File: config.mk
export PLATFORM = asap7
export DESIGN_NAME = rvfi_trace_monitor
export DESIGN_NICKNAME = d
export VERILOG_FILES = /design/src/rtl/rvfi_monitor_pkg.sv /design/src/rtl/rvfi_monitor_checker.sv /design/src/rtl/rvfi_trace_monitor.sv
export SDC_FILE = /design/constraint.sdc
export NUM_CORES = 1
export LEC_CHECK = 0
export ABC_CLOCK_PERIOD_IN_PS = 1690
export BUFFER_PORTS_ARGS = -buffer_cell BUFx4_ASAP7_75t_R
export CORE_ASPECT_RATIO = 1.5
export CORE_MARGIN = 1.2
export CORE_UTILIZATION = 49
export CORNER = TC
export CTS_BUF_LIST = BUFx2_ASAP7_75t_R BUFx4_ASAP7_75t_R BUFx8_ASAP7_75t_R
export CTS_CLUSTER_SIZE = 40
export DETAILED_ROUTE_END_ITERATION = 12
export GPL_TIMING_DRIVEN = 0
export PLACE_DENSITY = 0.74
export SLEW_MARGIN = 40
export SYNTH_ARGS = -nofsm -noshare
export SYNTH_HDL_FRONTEND = slang
export SYNTH_HIERARCHICAL = 1
export SYNTH_MINIMUM_KEEP_SIZE = 0
export SYNTH_SLANG_ARGS = --single-unit
File: constraint.sdc
# times in ps, capacitances in fF
create_clock -name clk_i -period 1690 [get_ports clk_i]
set_input_delay 0 -clock clk_i [delete_from_list [all_inputs] [get_ports clk_i]]
set_output_delay 0 -clock clk_i [all_outputs]
set_load 1 [all_outputs]
File: src/rtl/rvfi_monitor_pkg.sv
// Shared types for the RVFI retirement monitor: FSM states, check codes and
// the sticky error-context record.
package rvfi_monitor_pkg;

  typedef enum logic [1:0] {
    IDLE   = 2'd0,
    RUN    = 2'd1,
    HALTED = 2'd2,
    ERROR  = 2'd3
  } MonState;

  typedef enum logic [2:0] {
    NONE       = 3'd0,
    E_ORDER    = 3'd1,
    E_PC       = 3'd2,
    E_X0       = 3'd3,
    E_ALIGN    = 3'd4,
    E_MODE     = 3'd5,
    E_POSTHALT = 3'd6
  } ErrCode;

  typedef struct packed {
    ErrCode      code;
    logic [63:0] order;
    logic [31:0] pc;
    logic [31:0] insn;
  } err_ctx_t;

  localparam logic [1:0] MODE_M  = 2'd3;
  localparam logic [1:0] IXL_RV32 = 2'd1;

endpackage

File: src/rtl/rvfi_monitor_checker.sv
// Combinational invariant checks on one retirement; reports the lowest
// failing code. Validity gating is left to the caller.
module rvfi_monitor_checker
  import rvfi_monitor_pkg::*;
(
  input  MonState     state,
  input  logic [63:0] order,
  input  logic [63:0] last_order,
  input  logic [31:0] pc_rdata,
  input  logic [31:0] pc_wdata,
  input  logic [31:0] exp_pc,
  input  logic        pc_check_en,
  input  logic [4:0]  rd_addr,
  input  logic [31:0] rd_wdata,
  input  logic [1:0]  mode,
  input  logic [1:0]  ixl,
  output ErrCode      code
);

  // Evaluated from highest to lowest code so the lowest failing one wins.
  always_comb begin
    code = NONE;
    if (state == HALTED)                      code = E_POSTHALT;
    if (mode != MODE_M || ixl != IXL_RV32)    code = E_MODE;
    if (pc_wdata[1:0] != 2'b00)               code = E_ALIGN;
    if (rd_addr == 5'd0 && rd_wdata != 32'd0) code = E_X0;
    if (pc_check_en && pc_rdata != exp_pc)    code = E_PC;
    if (state != IDLE && order <= last_order) code = E_ORDER;
  end

endmodule

File: src/rtl/rvfi_trace_monitor.sv
// RVFI retirement-stream monitor: FSM, saturating retirement/trap counters
// and sticky first-failure context.
module rvfi_trace_monitor
  import rvfi_monitor_pkg::*;
#(
  parameter logic [31:0] ResetPc      = 32'h0000_0000,
  parameter logic        CheckStartPc = 1'b1,
  parameter int          CntWidth     = 32
) (
  input  logic                clk_i,
  input  logic                rst_i,
  input  logic                clear_i,
  input  logic                rvfi_valid,
  input  logic                rvfi_trap,
  input  logic                rvfi_halt,
  input  logic                rvfi_intr,
  input  logic [63:0]         rvfi_order,
  input  logic [31:0]         rvfi_insn,
  input  logic [1:0]          rvfi_mode,
  input  logic [1:0]          rvfi_ixl,
  input  logic [4:0]          rvfi_rd_addr,
  input  logic [31:0]         rvfi_rd_wdata,
  input  logic [31:0]         rvfi_pc_rdata,
  input  logic [31:0]         rvfi_pc_wdata,
  output logic                err_o,
  output logic [2:0]          err_code_o,
  output logic [63:0]         err_order_o,
  output logic [31:0]         err_pc_o,
  output logic [31:0]         err_insn_o,
  output logic [CntWidth-1:0] retired_cnt_o,
  output logic [CntWidth-1:0] trap_cnt_o,
  output logic [1:0]          state_o,
  output logic                halted_o
);

  MonState             state_q, state_d;
  ErrCode              chk_code;
  err_ctx_t            ctx_q;
  logic                err_q;
  logic [63:0]         last_order_q;
  logic [31:0]         exp_pc_q;
  logic                pc_check_en_q;
  logic [CntWidth-1:0] ret_cnt_q, trap_cnt_q;
  logic                fail;
  logic                intr_unused;

  // Reserved for a future interrupt check.
  assign intr_unused = rvfi_intr;

  // The first retirement is compared against the reset vector instead.
  wire        first      = (state_q == IDLE);
  wire        pc_en_eff  = first ? CheckStartPc : pc_check_en_q;
  wire [31:0] exp_pc_eff = first ? ResetPc : exp_pc_q;

  rvfi_monitor_checker u_checker (
    .state       (state_q),
    .order       (rvfi_order),
    .last_order  (last_order_q),
    .pc_rdata    (rvfi_pc_rdata),
    .pc_wdata    (rvfi_pc_wdata),
    .exp_pc      (exp_pc_eff),
    .pc_check_en (pc_en_eff),
    .rd_addr     (rvfi_rd_addr),
    .rd_wdata    (rvfi_rd_wdata),
    .mode        (rvfi_mode),
    .ixl         (rvfi_ixl),
    .code        (chk_code)
  );

  assign fail = rvfi_valid && (chk_code != NONE);

  always_ff @(posedge clk_i or posedge rst_i) begin
    if (rst_i) state_q <= IDLE;
    else       state_q <= state_d;
  end

  always_comb begin
    state_d = state_q;
    if (clear_i) begin
      state_d = IDLE;
    end else if (rvfi_valid) begin
      case (state_q)
        IDLE:    state_d = fail ? ERROR : RUN;
        RUN:     state_d = fail ? ERROR : (rvfi_halt ? HALTED : RUN);
        HALTED:  state_d = ERROR;
        default: state_d = ERROR;
      endcase
    end
  end

  always_comb begin
    state_o  = state_q;
    halted_o = (state_q == HALTED);
  end

  always_ff @(posedge clk_i or posedge rst_i) begin
    if (rst_i) begin
      err_q         <= 1'b0;
      ctx_q         <= '0;
      last_order_q  <= '0;
      exp_pc_q      <= '0;
      pc_check_en_q <= 1'b0;
      ret_cnt_q     <= '0;
      trap_cnt_q    <= '0;
    end else if (clear_i) begin
      err_q         <= 1'b0;
      ctx_q         <= '0;
      last_order_q  <= '0;
      exp_pc_q      <= '0;
      pc_check_en_q <= 1'b0;
      ret_cnt_q     <= '0;
      trap_cnt_q    <= '0;
    end else begin
      if (rvfi_valid) begin
        last_order_q <= rvfi_order;
        exp_pc_q     <= rvfi_pc_wdata;
        if (ret_cnt_q != '1) ret_cnt_q <= ret_cnt_q + 1'b1;
      end
      if (rvfi_trap && trap_cnt_q != '1) trap_cnt_q <= trap_cnt_q + 1'b1;
      // A trap redirects the PC, so continuity is unknown until the next retirement.
      if (rvfi_trap)       pc_check_en_q <= 1'b0;
      else if (rvfi_valid) pc_check_en_q <= 1'b1;
      if (fail && !err_q) begin
        err_q <= 1'b1;
        ctx_q <= '{code: chk_code, order: rvfi_order, pc: rvfi_pc_rdata, insn: rvfi_insn};
      end
    end
  end

  assign err_o         = err_q;
  assign err_code_o    = ctx_q.code;
  assign err_order_o   = ctx_q.order;
  assign err_pc_o      = ctx_q.pc;
  assign err_insn_o    = ctx_q.insn;
  assign retired_cnt_o = ret_cnt_q;
  assign trap_cnt_o    = trap_cnt_q;

endmodule

File: asap7_excerpts/config.mk
# From asap7/config.mk (excerpt)
# A value set with ?= is a default, which the design's own settings replace.
export DONT_USE_CELLS          = *x1p*_ASAP7* *xp*_ASAP7*
export DONT_USE_CELLS          += SDF* ICG*
export PLACE_DENSITY ?= 0.60
export MIN_ROUTING_LAYER       ?= M2
export MIN_CLK_ROUTING_LAYER   ?= M4
export MAX_ROUTING_LAYER       ?= M7
File: asap7_excerpts/tech.lef
# From asap7/lef/asap7_tech_1x_201209.lef (excerpt)
LAYER M2
  TYPE ROUTING ;
  DIRECTION HORIZONTAL ;
  WIDTH 0.018 ;
  PITCH 0.045 0.036 ;
END M2
LAYER M3
  TYPE ROUTING ;
  DIRECTION VERTICAL ;
  PITCH 0.036 ;
  WIDTH 0.018 ;
END M3
LAYER M4
  TYPE ROUTING ;
  DIRECTION HORIZONTAL ;
  PITCH 0.048 ;
  WIDTH 0.024 ;
END M4
LAYER M5
  TYPE ROUTING ;
  DIRECTION VERTICAL ;
  PITCH 0.048 ;
  WIDTH 0.024 ;
END M5
LAYER M6
  TYPE ROUTING ;
  DIRECTION HORIZONTAL ;
  PITCH 0.064 ;
  WIDTH 0.032 ;
END M6
LAYER M7
  TYPE ROUTING ;
  DIRECTION VERTICAL ;
  PITCH 0.064 ;
  WIDTH 0.032 ;
  TYPE ROUTING ;
  DIRECTION VERTICAL ;
END M7
# From asap7/lef/asap7sc7p5t_28_R_1x_220121a.lef (excerpt)
SITE asap7sc7p5t
  CLASS CORE ;
  SIZE 0.054 BY 0.270 ;
END asap7sc7p5t
File: asap7_excerpts/setRC.tcl
# From asap7/setRC.tcl (excerpt)
# kohm/um and fF/um, for estimates until the routed wires are extracted.
set_layer_rc -layer M2 -resistance 4.62311E-02 -capacitance 1.84542E-01
set_layer_rc -layer M3 -resistance 3.63251E-02 -capacitance 1.53955E-01
set_layer_rc -layer M4 -resistance 2.03083E-02 -capacitance 1.89434E-01
set_layer_rc -layer M5 -resistance 1.93005E-02 -capacitance 1.71593E-01
set_layer_rc -layer M6 -resistance 1.18619E-02 -capacitance 1.76146E-01
set_layer_rc -layer M7 -resistance 1.25311E-02 -capacitance 1.47030E-01
set_wire_rc -signal -resistance 3.23151E-02 -capacitance 1.73323E-01
set_wire_rc -clock -resistance 5.13971E-02 -capacitance 1.44549E-01
File: asap7_excerpts/cells.lib
/* Excerpt of the cell library that the flow read, with its values unchanged. It holds, for a
   selection of cell families, the type with the most instances after synthesis (run 1). Some cells
   of the worst setup path after layout (run 1) are included. Delay tables are given for some arcs
   of that path. Units and nominal conditions, the same in each file, are given once. Everything
   else is left out. */
/* asap7/lib/NLDM/asap7sc7p5t_INVBUF_RVT_TT_nldm_220122.lib.gz */
library (asap7sc7p5t_INVBUF_RVT_TT_nldm_211120) {
  delay_model : table_lookup;
  capacitive_load_unit (1,ff);
  leakage_power_unit : "1pW";
  time_unit : "1ps";
  voltage_unit : "1V";
  nom_temperature : 25;
  nom_voltage : 0.7;
  operating_conditions (PVT_0P7V_25C) {
    process : 1;
    temperature : 25;
    voltage : 0.7;
  }
  cell (INVx1_ASAP7_75t_R) {
    area : 0.04374;
    leakage_power () {
      value : 51.1588;
    }
    pin (Y) {
      direction : output;
      function : "!A";
      max_capacitance : 46.08;
    }
    pin (A) {
      direction : input;
      capacitance : 0.619928;
    }
  }
}
/* asap7/lib/NLDM/asap7sc7p5t_OA_RVT_TT_nldm_211120.lib.gz */
library (asap7sc7p5t_OA_RVT_TT_nldm_211120) {
  cell (OA211x2_ASAP7_75t_R) {
    area : 0.11664;
    leakage_power () {
      value : 158.446;
    }
    pin (Y) {
      direction : output;
      function : "(A1 * B * C) + (A2 * B * C)";
      max_capacitance : 92.16;
    }
    pin (A1) {
      direction : input;
      capacitance : 0.488092;
    }
    pin (A2) {
      direction : input;
      capacitance : 0.516908;
    }
    pin (B) {
      direction : input;
      capacitance : 0.393812;
    }
    pin (C) {
      direction : input;
      capacitance : 0.404454;
    }
  }
}
/* asap7/lib/NLDM/asap7sc7p5t_SEQ_RVT_TT_nldm_220123.lib */
library (asap7sc7p5t_SEQ_RVT_TT_nldm_220123) {
  cell (DFFASRHQNx1_ASAP7_75t_R) {
    area : 0.37908;
    leakage_power () {
      value : 288.555;
    }
    pin (QN) {
      direction : output;
      function : "IQN";
      max_capacitance : 46.08;
    }
    pin (CLK) {
      direction : input;
      capacitance : 0.462899;
    }
    pin (D) {
      direction : input;
      capacitance : 0.561679;
    }
    pin (RESETN) {
      direction : input;
      capacitance : 0.73979;
    }
    pin (SETN) {
      direction : input;
      capacitance : 1.07945;
    }
    ff (IQN,IQNN) {
      clear : "!SETN";
      clocked_on : "CLK";
      next_state : "!D";
      preset : "!RESETN";
    }
  }
}
/* asap7/lib/NLDM/asap7sc7p5t_SIMPLE_RVT_TT_nldm_211120.lib.gz */
library (asap7sc7p5t_SIMPLE_RVT_TT_nldm_211120) {
  lu_table_template (delay_template_7x7_x1) {
    variable_1 : input_net_transition;
    variable_2 : total_output_net_capacitance;
  }
  cell (AND2x4_ASAP7_75t_R) {
    area : 0.1458;
    pin (Y) {
      direction : output;
      function : "(A * B)";
      max_capacitance : 184.32;
      timing () {
        related_pin : "B";
        timing_sense : positive_unate;
        timing_type : combinational;
        cell_fall (delay_template_7x7_x1) {
          index_1 ("5, 10, 20, 40, 80, 160, 320");
          index_2 ("2.88, 5.76, 11.52, 23.04, 46.08, 92.16, 184.32");
          values ( \
            "18.3162, 21.3482, 26.6195, 36.3017, 55.1706, 92.8013, 167.824", \
            "19.9531, 23.0185, 28.2811, 37.9827, 56.8738, 94.4759, 169.524", \
            "23.5853, 26.6441, 31.7598, 41.4438, 60.4536, 98.0235, 173.079", \
            "29.9107, 33.0329, 38.357, 48.0821, 66.9339, 104.49, 179.53", \
            "38.7101, 42.114, 47.6299, 57.5061, 76.3985, 113.999, 188.973", \
            "51.1006, 54.7865, 60.7765, 70.838, 89.8479, 127.557, 202.445", \
            "68.4431, 72.7594, 79.2852, 89.8106, 108.917, 146.392, 221.453" \
          );
        }
      }
    }
    pin (A) {
      direction : input;
      capacitance : 1.02282;
    }
    pin (B) {
      direction : input;
      capacitance : 0.986417;
    }
  }
  cell (NAND2x1_ASAP7_75t_R) {
    area : 0.08748;
    leakage_power () {
      value : 91.2355;
    }
    pin (Y) {
      direction : output;
      function : "(!A) + (!B)";
      max_capacitance : 46.08;
      timing () {
        related_pin : "B";
        timing_sense : negative_unate;
        timing_type : combinational;
        cell_fall (delay_template_7x7_x1) {
          index_1 ("5, 10, 20, 40, 80, 160, 320");
          index_2 ("0.72, 1.44, 2.88, 5.76, 11.52, 23.04, 46.08");
          values ( \
            "6.5223, 8.65977, 12.8212, 21.0656, 37.5115, 70.413, 136.198", \
            "8.14373, 10.2745, 14.4145, 22.6994, 39.1016, 72.107, 137.834", \
            "10.2158, 13.1088, 17.7457, 25.9856, 42.3784, 75.3163, 141.036", \
            "12.9037, 16.8992, 23.1671, 32.7547, 49.335, 82.1571, 147.899", \
            "15.9811, 21.3879, 30.0204, 43.0511, 62.8081, 95.4389, 161.352", \
            "19.2702, 26.6206, 38.4652, 56.308, 82.4591, 122.475, 188.335", \
            "21.6028, 31.7518, 47.6553, 72.2157, 108.6, 161.703, 241.635" \
          );
        }
      }
    }
    pin (A) {
      direction : input;
      capacitance : 0.990183;
    }
    pin (B) {
      direction : input;
      capacitance : 0.990331;
    }
  }
  cell (OR4x1_ASAP7_75t_R) {
    area : 0.10206;
    pin (Y) {
      direction : output;
      function : "(A) + (B) + (C) + (D)";
      max_capacitance : 46.08;
      timing () {
        related_pin : "B";
        timing_sense : positive_unate;
        timing_type : combinational;
        cell_fall (delay_template_7x7_x1) {
          index_1 ("5, 10, 20, 40, 80, 160, 320");
          index_2 ("0.72, 1.44, 2.88, 5.76, 11.52, 23.04, 46.08");
          values ( \
            "34.338, 38.4063, 45.0185, 56.0514, 75.7499, 113.464, 188.187", \
            "35.3552, 39.434, 46.0291, 57.0658, 76.7878, 114.492, 189.221", \
            "37.5363, 41.6042, 48.1986, 59.2439, 78.9521, 116.69, 191.4", \
            "42.1769, 46.2311, 52.866, 63.899, 83.5631, 121.275, 196.013", \
            "49.3899, 53.6617, 60.4896, 71.8317, 91.7006, 129.451, 204.191", \
            "60.6361, 65.0833, 72.185, 83.6649, 103.801, 142.077, 216.887", \
            "78.3083, 83.2131, 90.7215, 102.581, 122.955, 161.18, 236.412" \
          );
        }
      }
    }
    pin (A) {
      direction : input;
      capacitance : 0.596175;
    }
    pin (B) {
      direction : input;
      capacitance : 0.551855;
    }
    pin (C) {
      direction : input;
      capacitance : 0.547777;
    }
    pin (D) {
      direction : input;
      capacitance : 0.567232;
    }
  }
}
# Use of the excerpt's cells after synthesis (run 1)
[synth_cells_by_type] lib_cell="INVx1" n=350 total_area_um2=15.309
[synth_cells_by_type] lib_cell="DFFASRHQNx1" n=295 total_area_um2=111.829
[synth_cells_by_type] lib_cell="OA211x2" n=249 total_area_um2=29.043
[synth_cells_by_type] lib_cell="NAND2x1" n=245 total_area_um2=21.433
[synth_cells_by_type] lib_cell="OR4x1" n=41 total_area_um2=4.184
[synth_cells_by_type] lib_cell="AND2x4" n=2 total_area_um2=0.292
[synth_cells_by_type] lib_cell="types not in the excerpt (43)" n=617 total_area_um2=67.782
[synth_cells_by_type] lib_cell="all cells" n=1799 total_area_um2=249.872

# Worst setup path after layout (run 1), arc by arc
# With extracted wires. A load is pins plus wire; the timer also models wire resistance, so a delay can differ from the table's value at that load.
[layout_path_start] path_type="reg-to-reg" launch_clock_arrival_ps=81.1
[layout_path_arcs] lib_cell="DFFASRHQNx1" pins="CLK to QN" edge_in_out="rise to rise" input_wire_delay_ps=0.0 in_slew_ps=15.8 load_cap_fF=2.46 cell_delay_ps=66.1
[layout_path_arcs] lib_cell="AND2x2" pins="B to Y" edge_in_out="rise to rise" input_wire_delay_ps=0.2 in_slew_ps=36.1 load_cap_fF=5.35 cell_delay_ps=36.7
[layout_path_arcs] lib_cell="BUFx2" pins="A to Y" edge_in_out="rise to rise" input_wire_delay_ps=1.4 in_slew_ps=30.5 load_cap_fF=11.27 cell_delay_ps=44.4
[layout_path_arcs] lib_cell="NOR2x1" pins="B to Y" edge_in_out="rise to fall" input_wire_delay_ps=2.0 in_slew_ps=56.6 load_cap_fF=1.24 cell_delay_ps=20.8
[layout_path_arcs] lib_cell="XOR2x2" pins="B to Y" edge_in_out="fall to fall" input_wire_delay_ps=0.2 in_slew_ps=21.7 load_cap_fF=0.75 cell_delay_ps=29.0
[layout_path_arcs] lib_cell="OR4x1" pins="C to Y" edge_in_out="fall to fall" input_wire_delay_ps=0.1 in_slew_ps=9.5 load_cap_fF=0.68 cell_delay_ps=36.7
[layout_path_arcs] lib_cell="OR5x1" pins="E to Y" edge_in_out="fall to fall" input_wire_delay_ps=0.1 in_slew_ps=13.5 load_cap_fF=1.09 cell_delay_ps=49.5
[layout_path_arcs] lib_cell="OR4x1" pins="B to Y" edge_in_out="fall to fall" input_wire_delay_ps=0.2 in_slew_ps=18.9 load_cap_fF=2.46 cell_delay_ps=45.7
[layout_path_arcs] lib_cell="AO21x2" pins="A2 to Y" edge_in_out="fall to fall" input_wire_delay_ps=0.6 in_slew_ps=26.9 load_cap_fF=2.28 cell_delay_ps=32.0
[layout_path_arcs] lib_cell="NOR2x1" pins="A to Y" edge_in_out="fall to rise" input_wire_delay_ps=0.2 in_slew_ps=14.5 load_cap_fF=0.99 cell_delay_ps=13.3
[layout_path_arcs] lib_cell="NOR2x1" pins="A to Y" edge_in_out="rise to fall" input_wire_delay_ps=0.0 in_slew_ps=14.0 load_cap_fF=1.74 cell_delay_ps=15.2
[layout_path_arcs] lib_cell="AND2x4" pins="B to Y" edge_in_out="fall to fall" input_wire_delay_ps=0.4 in_slew_ps=18.8 load_cap_fF=1.55 cell_delay_ps=21.7
[layout_path_arcs] lib_cell="OR3x1" pins="B to Y" edge_in_out="fall to fall" input_wire_delay_ps=0.1 in_slew_ps=7.7 load_cap_fF=2.82 cell_delay_ps=37.1
[layout_path_arcs] lib_cell="NAND2x1" pins="B to Y" edge_in_out="fall to rise" input_wire_delay_ps=0.4 in_slew_ps=26.6 load_cap_fF=1.97 cell_delay_ps=20.9
[layout_path_arcs] lib_cell="OR2x2" pins="B to Y" edge_in_out="rise to rise" input_wire_delay_ps=0.2 in_slew_ps=24.9 load_cap_fF=0.55 cell_delay_ps=22.2
[layout_path_arcs] lib_cell="BUFx2" pins="A to Y" edge_in_out="rise to rise" input_wire_delay_ps=0.0 in_slew_ps=7.5 load_cap_fF=12.57 cell_delay_ps=39.0
[layout_path_arcs] lib_cell="BUFx2" pins="A to Y" edge_in_out="rise to rise" input_wire_delay_ps=3.7 in_slew_ps=63.9 load_cap_fF=11.59 cell_delay_ps=51.6
[layout_path_arcs] lib_cell="BUFx2" pins="A to Y" edge_in_out="rise to rise" input_wire_delay_ps=4.6 in_slew_ps=60.1 load_cap_fF=12.00 cell_delay_ps=51.4
[layout_path_arcs] lib_cell="NAND2x1" pins="B to Y" edge_in_out="rise to fall" input_wire_delay_ps=4.3 in_slew_ps=61.9 load_cap_fF=0.81 cell_delay_ps=15.2
[layout_path_arcs] lib_cell="OA211x2" pins="B to Y" edge_in_out="fall to fall" input_wire_delay_ps=0.1 in_slew_ps=18.4 load_cap_fF=1.23 cell_delay_ps=39.0
[layout_path_arcs] lib_cell="BUFx2" pins="A to Y" edge_in_out="fall to fall" input_wire_delay_ps=0.2 in_slew_ps=14.6 load_cap_fF=0.87 cell_delay_ps=20.6
[layout_capture] t_arrival_ps=808.2 required_time_ps=1764.9 slack_ps=956.8

==> summary.md, run 1 <==
| Metric | Value |
|---|---|
| Post-CTS setup buffers | 0 |
| DR iter-0 viols | 498 |
| Worst hold margin | 4.22 ps |
| DP HPWL | 5350 um |
| Most common cell after layout, fill and taps aside | BUFx2 |
| Yosys top cell area share | 0.448 |
| Initial core utilization | 0.499 |
| Tot GR Track Use | 0.145 |
| Post-synth design cell area | 250 sq um |
| Vias in the first global route | 21700 |
| Post-synth ARST share | 1.00 |
| Clock Root Buffer | BUFx8 |
| Pwr dens | 1420 mW/mm^2 |
| First-pass GRT wire length | 11700 um |
| Placed Area | 313 sq um |
| Routed length per placed instance | 2.33 um |
| Clock Skew | 5.09 ps |
| Sink Count | 295 |
| Worst-path clk slew | 16 ps |
| Largest family of logic cells by synthesized area | compound AO/OA/AOI/OAI gates |
| Routability Congestion | 0.587 |
| Core footprint | 501 sq um |
| Post-Syn Instances | 1799 |
| Max Cap Viol | 0 |
| Vias post-DR | 23100 |
| Total power draw | 0.000514 W |
| Fin crit period | 733 ps |
| Relative slew slack | 0.731 |
| Die Y | 30.1 um |
| Peak supply drop | 0.620 mV |
| Design area | 362 sq um |
| Vias per cell | 6.93 |
| Wire length on M4 | 997 um |
| Final ANT Viol Nets | 0 |
| WL final | 7750 um |
| M3 routed WL | 4020 um |
| Total Nets Final | 3310 |
| Area Growth Syn to Fin | 45.0% |
| TritonCTS clock tree | built |
| XOR/XNOR share of the synthesized area | 0.0518 |
| Largest net degree at the start of global routing | 37 |
| RSZ-0062 raised after global routing | no |
| Site Rows | 101 |
| DRT Pass-1 Iters | 4 |
| Synth warn | 33 |
| Die width | 20.8 um |
| CP Launch Type | flop |
| Max-slew violations | 0 |
| Worst-margin pin slew | 86.2 ps |
| Commonest non-fill, non-tap cells in the layout | BUFx2 (659), BUFx4 (404), INVx1 (349) |
| Top cells by area, synth | DFFASRHQNx1 (45%), OA211x2 (12%), NAND2x1 (8.6%), INVx1 (6.1%), BUFx2 (2.7%) |
| Crit Path Max Fanout | 10 |
| Post-CTS Resized | 0 |
| M2 wire length | 2340 um |
| WS Path Type | flop to flop |
| H-Tree Depth | 2 |
| Longest Clk Path Bufs | 3 |
| Sequential area share after synthesis | 0.448 |
| Gr ovfl total | 0 |
| Final hold violation count | 0 |
| Mean post-synth cell area | 0.139 sq um |
| Period utilization | 0.434 |
| IO Pins | 407 |
| Worst-Skew Late Latency | 82 ps |
| Adder-cell share of the synthesized area | 0.00735 |
| Die area | 626 sq um |
| FMAX | 1360 MHz |
| Worst min path class | input port to flop |
| Status | finished clean |
| Port bufs | 404 |
| Synth cell types | 49 |
| CP required | 1765 ps |
| Fillers | 2357 |
| Post-cts hold buffer count | 555 |
| Largest area contributor in the netlist | DFFASRHQNx1 |
| Setup TNS | 0 ps |
| Yosys reg bits | 295 |
| Commonest register cell after synthesis | DFFASRHQNx1 |
| Crit end category | flop |
| Share of cells above drive strength 1 | 0.500 |
| Leakage power | 279 nW |
| Post-Route Utilization | 0.724 |
| Simple-Gate Fraction of Synth Area | 0.197 |
| Antenna cells | 0 |
| DR DRC count | 0 |
| Crit path DAT | 808 ps |
| CTS Buf Count | 36 |
| Post-synthesis compound-gate area fraction | 0.200 |
| # setup viols final | 0 |
==> logic make-up (layout without fill, tap and decap cells) <==
| logic type | count (synthesis) | count (layout) |
|---|---|---|
| other cells | 1 | 295 |
| simple gates | 528 | 528 |
| fa+ha+maj | 14 | 14 |
| compound gates | 424 | 424 |
| flops | 295 | 295 |
| buf+inv | 458 | 1491 |
| xor+xnor | 79 | 79 |
==> sequential cells by signal (all words and copies together), names as in the netlist <==
signal,count
err_pc_o,32
trap_cnt_o,32
pc_check_en_q,1
err_code_o,3
exp_pc_q,32
state_o,2
retired_cnt_o,32
err_o,1
err_order_o,64
err_insn_o,32
last_order_q,64
==> report_power, final <==
group          total, W  switching, W  internal (W)
combinational  0.000175     0.0000781     0.0000969
sequential     0.000171     0.0000132      0.000158
clock          0.000168     0.0000766     0.0000909
==> worst max-delay path, stage by stage (launching register included) <==
cell and delay (ps):
DFFASRHQNx1 66, AND2x2 37, BUFx2 44, NOR2x1 21, XOR2x2 29, OR4x1 37
OR5x1 49, OR4x1 46, AO21x2 32, NOR2x1 13, NOR2x1 15, AND2x4 22
OR3x1 37, NAND2x1 21, OR2x2 22, BUFx2 39, BUFx2 52, BUFx2 51
NAND2x1 15, OA211x2 39, BUFx2 21
==> through the flow <==
stage | std cells | worst slack [ps]
after global routing | 3328 | 936
after CTS | 3326 | 965
after global placement | 2699 | 615
final | 3328 | 957
after detailed placement | 2709 | 983
after floorplan | 2093 | 873
==> synth_stat cells (all sizes together) (33+ instances only) <==
cell / count
DFFASRHQN: 295
OA211: 249
BUF: 108
NOR2: 65
OR3: 34
NAND2: 245
AO21: 48
OR4: 44
AND3: 33
XNOR2: 44
XOR2: 35
INV: 350
==> final timing paths <==
path	start	endpoint	slack, ps	depth (start not counted)
min in group asynchronous	rst_i	err_insn_o[24]$_DFFE_PP0P_	7	6
worst max register to register	state_o[0]$_DFFE_PP0P_	err_order_o[41]$_DFFE_PP0P_	957	20
max in group asynchronous	rst_i	retired_cnt_o[23]$_DFFE_PP0P_	1586	8
worst min register to register	err_o$_DFFE_PP0P_	err_o$_DFFE_PP0P_	58	1
worst max-delay path	state_o[0]$_DFFE_PP0P_	err_order_o[41]$_DFFE_PP0P_	957	20
worst min-delay path	rvfi_order[63]	last_order_q[63]$_DFFE_PP0P_	4	4
==> metal layers <==
| layer | part of all wire | vias up | GRT usage |
|---|---|---|---|
| M2 | 0.30 | 12400 | 0.302 |
| M7 | 0 | - | 0 |
| M3 | 0.52 | 2035 | 0.324 |
| M5 | 0.050 | 0 | 0.0415 |
| M6 | 0 | 0 | 0 |
| M1 | - | 8301 | - |
| M4 | 0.13 | 298 | 0.0375 |
==> area by class of cell <==
class | count | area [sq um] | area share
Inverter | 350 | 15.4 | 0.0424
Clock inverter | 12 | 0.816 | 0.00225
Multi-Input combinational cell | 1045 | 114 | 0.315
Tie cell | 295 | 12.9 | 0.0356
Sequential cell | 295 | 112 | 0.309
Tap cell | 202 | 5.89 | 0.0163
Timing Repair Buffer | 971 | 84.9 | 0.234
Buffer | 108 | 8.66 | 0.0239
Clock buffer | 50 | 7.93 | 0.0219
(Power assumes the default switching activity.)
==> run 2, diff against run 1 <==
--- a/config.mk
+++ b/config.mk
@@ -5,7 +5,7 @@
 export SDC_FILE = /design/constraint.sdc
 export NUM_CORES = 1
 export LEC_CHECK = 0
-export ABC_CLOCK_PERIOD_IN_PS = 1690
+export ABC_CLOCK_PERIOD_IN_PS = 600
 export BUFFER_PORTS_ARGS = -buffer_cell BUFx4_ASAP7_75t_R
 export CORE_ASPECT_RATIO = 1.5
 export CORE_MARGIN = 1.2
@@ -15,7 +15,7 @@
 export CTS_CLUSTER_SIZE = 40
 export DETAILED_ROUTE_END_ITERATION = 12
 export GPL_TIMING_DRIVEN = 0
-export PLACE_DENSITY = 0.74
+export PLACE_DENSITY = 0.76
 export SLEW_MARGIN = 40
 export SYNTH_ARGS = -nofsm -noshare
 export SYNTH_HDL_FRONTEND = slang
==> constraint.sdc (replaced) <==
# times in ps, capacitances in fF
create_clock -name clk_i -period 600 [get_ports clk_i]
set_input_delay 0 -clock clk_i [delete_from_list [all_inputs] [get_ports clk_i]]
set_output_delay 0 -clock clk_i [all_outputs]
set_load 1 [all_outputs]
==> summary.md, run 2 (synthesis gave the netlist of run 1 again) <==
| Metric | Value |
|---|---|
| R2R depth | 18 (-10%) |
| Fin crit period | 597 ps (-136 ps) |
| Die area | 626 sq um (unchanged) |
| Worst min path class | input port to flop |
| Vias per cell | 7.08 (+2.1%) |
| Area Growth Syn to Fin | 45.2% |
| Worst setup path end | err_insn_o[25]$_DFFE_PP0P_ |
| CP Launch Type | flop |
| Crit path from | state_o[0]$_DFFE_PP0P_ |
| Peak supply drop | 1.72 mV (+180%) |
| Max-slew violations | 0 (unchanged) |
| Sw Share | 0.322 (-0.00493) |
| Int Pwr | 0.000994 W (+190%) |
| M2 wire length | 2360 um (+0.77%) |
| Worst hold margin | 3.70 ps (-0.521 ps) |
| Relative slew slack | 0.508 (-0.223) |
| Gr ovfl total | 0 (unchanged) |
| DR iter-0 viols | 517 (+3.8%) |
| Tot GR Track Use | 0.147 (+0.00179) |
| CTS Buf Count | 37 (+2.8%) |
| M3 routed WL | 4210 um (+4.6%) |
| Crit Path Max Fanout | 10 (unchanged) |
| Status | finished clean |
| Fillers | 2168 (-8.0%) |
| Die Y | 30.1 um (unchanged) |
| Routability Congestion | 0.590 (+0.51%) |
| Port bufs | 404 (unchanged) |
| DP HPWL | 5270 um (-1.5%) |
| Clock Root Buffer | BUFx8 |
| Most common cell after layout, fill and taps aside | BUFx2 |
| Longest Clk Path Bufs | 3 (unchanged) |
| Inst Count DP | 2704 (-0.18%) |
| H-Tree Depth | 2 (unchanged) |
| Period utilization | 0.995 (+0.561) |
| IO Pins | 407 (unchanged) |
| Sink Count | 295 (unchanged) |
| Vias post-DR | 23300 (+0.91%) |
| Total Nets Final | 3276 (-1.0%) |
| # setup viols final | 0 (unchanged) |
| Pwr dens | 4050 mW/mm^2 (+190%) |
| First-pass GRT wire length | 11800 um (+0.63%) |
| Total power draw | 0.00147 W (+190%) |
| Max Cap Viol | 0 (unchanged) |
| TritonCTS clock tree | built |
| Leakage power | 280 nW (+0.24%) |
| Sequential power share | 0.328 (-0.005) |
| Worst-margin pin slew | 158 ps (+71.4 ps) |
| Initial core utilization | 0.499 (unchanged) |
| Worst-path clk slew | 15 ps (about the same) |
| FMAX | 1680 MHz (+23%) |
| Critical R2R Capture | err_insn_o[25]$_DFFE_PP0P_ |
| WS Path Type | flop to flop |
| RSZ-0062 raised after global routing | yes |
| Final ANT Viol Nets | 0 (unchanged) |
| Die width | 20.8 um (unchanged) |
| DRT Pass-1 Iters | 5 (+1) |
| Crit path DAT | 672 ps (-137 ps) |
| Site Rows | 101 (unchanged) |
| Share of cells above drive strength 1 | 0.494 (-0.00583) |
| Clock Skew | 7.17 ps (+2.08 ps) |
| Psw | 0.000472 W (+180%) |
| Largest net degree at the start of global routing | 67 (+81%) |
| WL final | 8010 um (+3.3%) |
| Core footprint | 501 sq um (unchanged) |
| Worst-Skew Late Latency | 83 ps (about the same) |
| Vias in the first global route | 21400 (-1.5%) |
| Non-Filler Instances | 3290 (-1.1%) |
| Clock power share | 0.332 (+0.006) |
| CP required | 675 ps (-1090 ps) |
| Crit end category | flop |
| Antenna cells | 0 (unchanged) |
| Commonest non-fill, non-tap cells in the layout | BUFx2 (582), BUFx4 (404), INVx1 (349) |
| Routed length per placed instance | 2.43 um (+4.5%) |
| Wire length on M4 | 1050 um (+5.4%) |
| DR DRC count | 0 (unchanged) |
| Combinational share of power | 0.340 (about the same) |
| Reg-to-reg slack, setup | 3 ps (-954 ps) |
| Reg2reg start | state_o[0]$_DFFE_PP0P_ |
| Final hold violation count | 0 (unchanged) |
-- run 2: worst min-delay path by stage --
stage | from | end | slack, ps | cells past startpoint
after detailed placement | rst_i | err_insn_o[24]$_DFFE_PP0P_ | 21 | 2
after global placement | rvfi_pc_wdata[22] | exp_pc_q[22]$_DFFE_PP0P_ | 43 | 2
after CTS | rvfi_order[27] | err_order_o[27]$_DFFE_PP0P_ | 0.09 | 4
after floorplan | rvfi_trap | pc_check_en_q$_DFFE_PP0P_ | 18 | 2
final | rvfi_order[27] | err_order_o[27]$_DFFE_PP0P_ | 4 | 4
after global routing | rvfi_order[27] | err_order_o[27]$_DFFE_PP0P_ | 0.6 | 4
-- run 2: what timing repair did --
| action | CTS | global route |
|---|---|---|
| setup buffers | 2 | 13 |
| endpoints found under the setup margin | 131 | 131 |
| gates resized for setup | 42 | 37 |
| gates cloned | 1 | 4 |
| pin swaps | 2 | 7 |
| hold buffers | 508 | 0 |
| hold endpoints to repair | 365 | 0 |
-- run 2: area by class of cell --
type                    instances  area, sq um  share of cell area
tie cells                     295         12.9              0.0356
clock buffers                  55         8.70              0.0240
inverters                     350         15.4              0.0425
flip-flops and latches        295          112               0.308
repair buffers                936         82.4               0.227
clock inverters                 4        0.262            0.000724
well taps                     202         5.89              0.0162
plain buffers                 107         11.0              0.0303
multi-input cells            1046          114               0.315
-- run 2: critical path, cell delays in order (launching register included) --
cell         delay [ps]
DFFASRHQNx1          64
AND2x4               35
BUFx12f              25
BUFx6f               18
BUFx3                18
NOR2x1               12
XOR2x2               31
OR5x1                47
OR4x1                46
AO21x2               31
NOR2x1               13
NOR2x1               16
AND2x4               22
OR3x1                38
NAND2x2              24
OR2x6                32
BUFx2                46
NAND2x1              17
OA211x2              40
-- run 2: power groups by stage --
stage | registers [W] | clock network [W] | logic [W]
CTS | 0.000480 | 0.000486 | 0.000469
floorplan | 0.000485 | 0 | 0.000257
finish | 0.000482 | 0.000487 | 0.000498
detailed placement | 0.000488 | 0 | 0.000401
global route | 0.000484 | 0.000507 | 0.000517
global placement | 0.000489 | 0 | 0.000393
-- run 2: layer usage --
| metal | part of all wire | global-route usage | vias to the layer above |
|---|---|---|---|
| M5 | 0.048 | 0.0401 | 4 |
| M7 | 0 | 0 | - |
| M2 | 0.29 | 0.306 | 12600 |
| M3 | 0.53 | 0.330 | 2138 |
| M1 | - | - | 8231 |
| M4 | 0.13 | 0.0370 | 302 |
| M6 | 0.00025 | 0 | 0 |
-- run 2: stage by stage --
step	setup TNS, ps	utilization	area [sq um]	setup slack [ps]
final	0	0.724	363	3.01
after global routing	-477	0.724	363	-8.10
after CTS	-102	0.718	359	-4.31
after detailed placement	-12154	0.623	312	-106
after global placement	-12207	0.619	310	-106
after floorplan	-186	-	263	-3.97
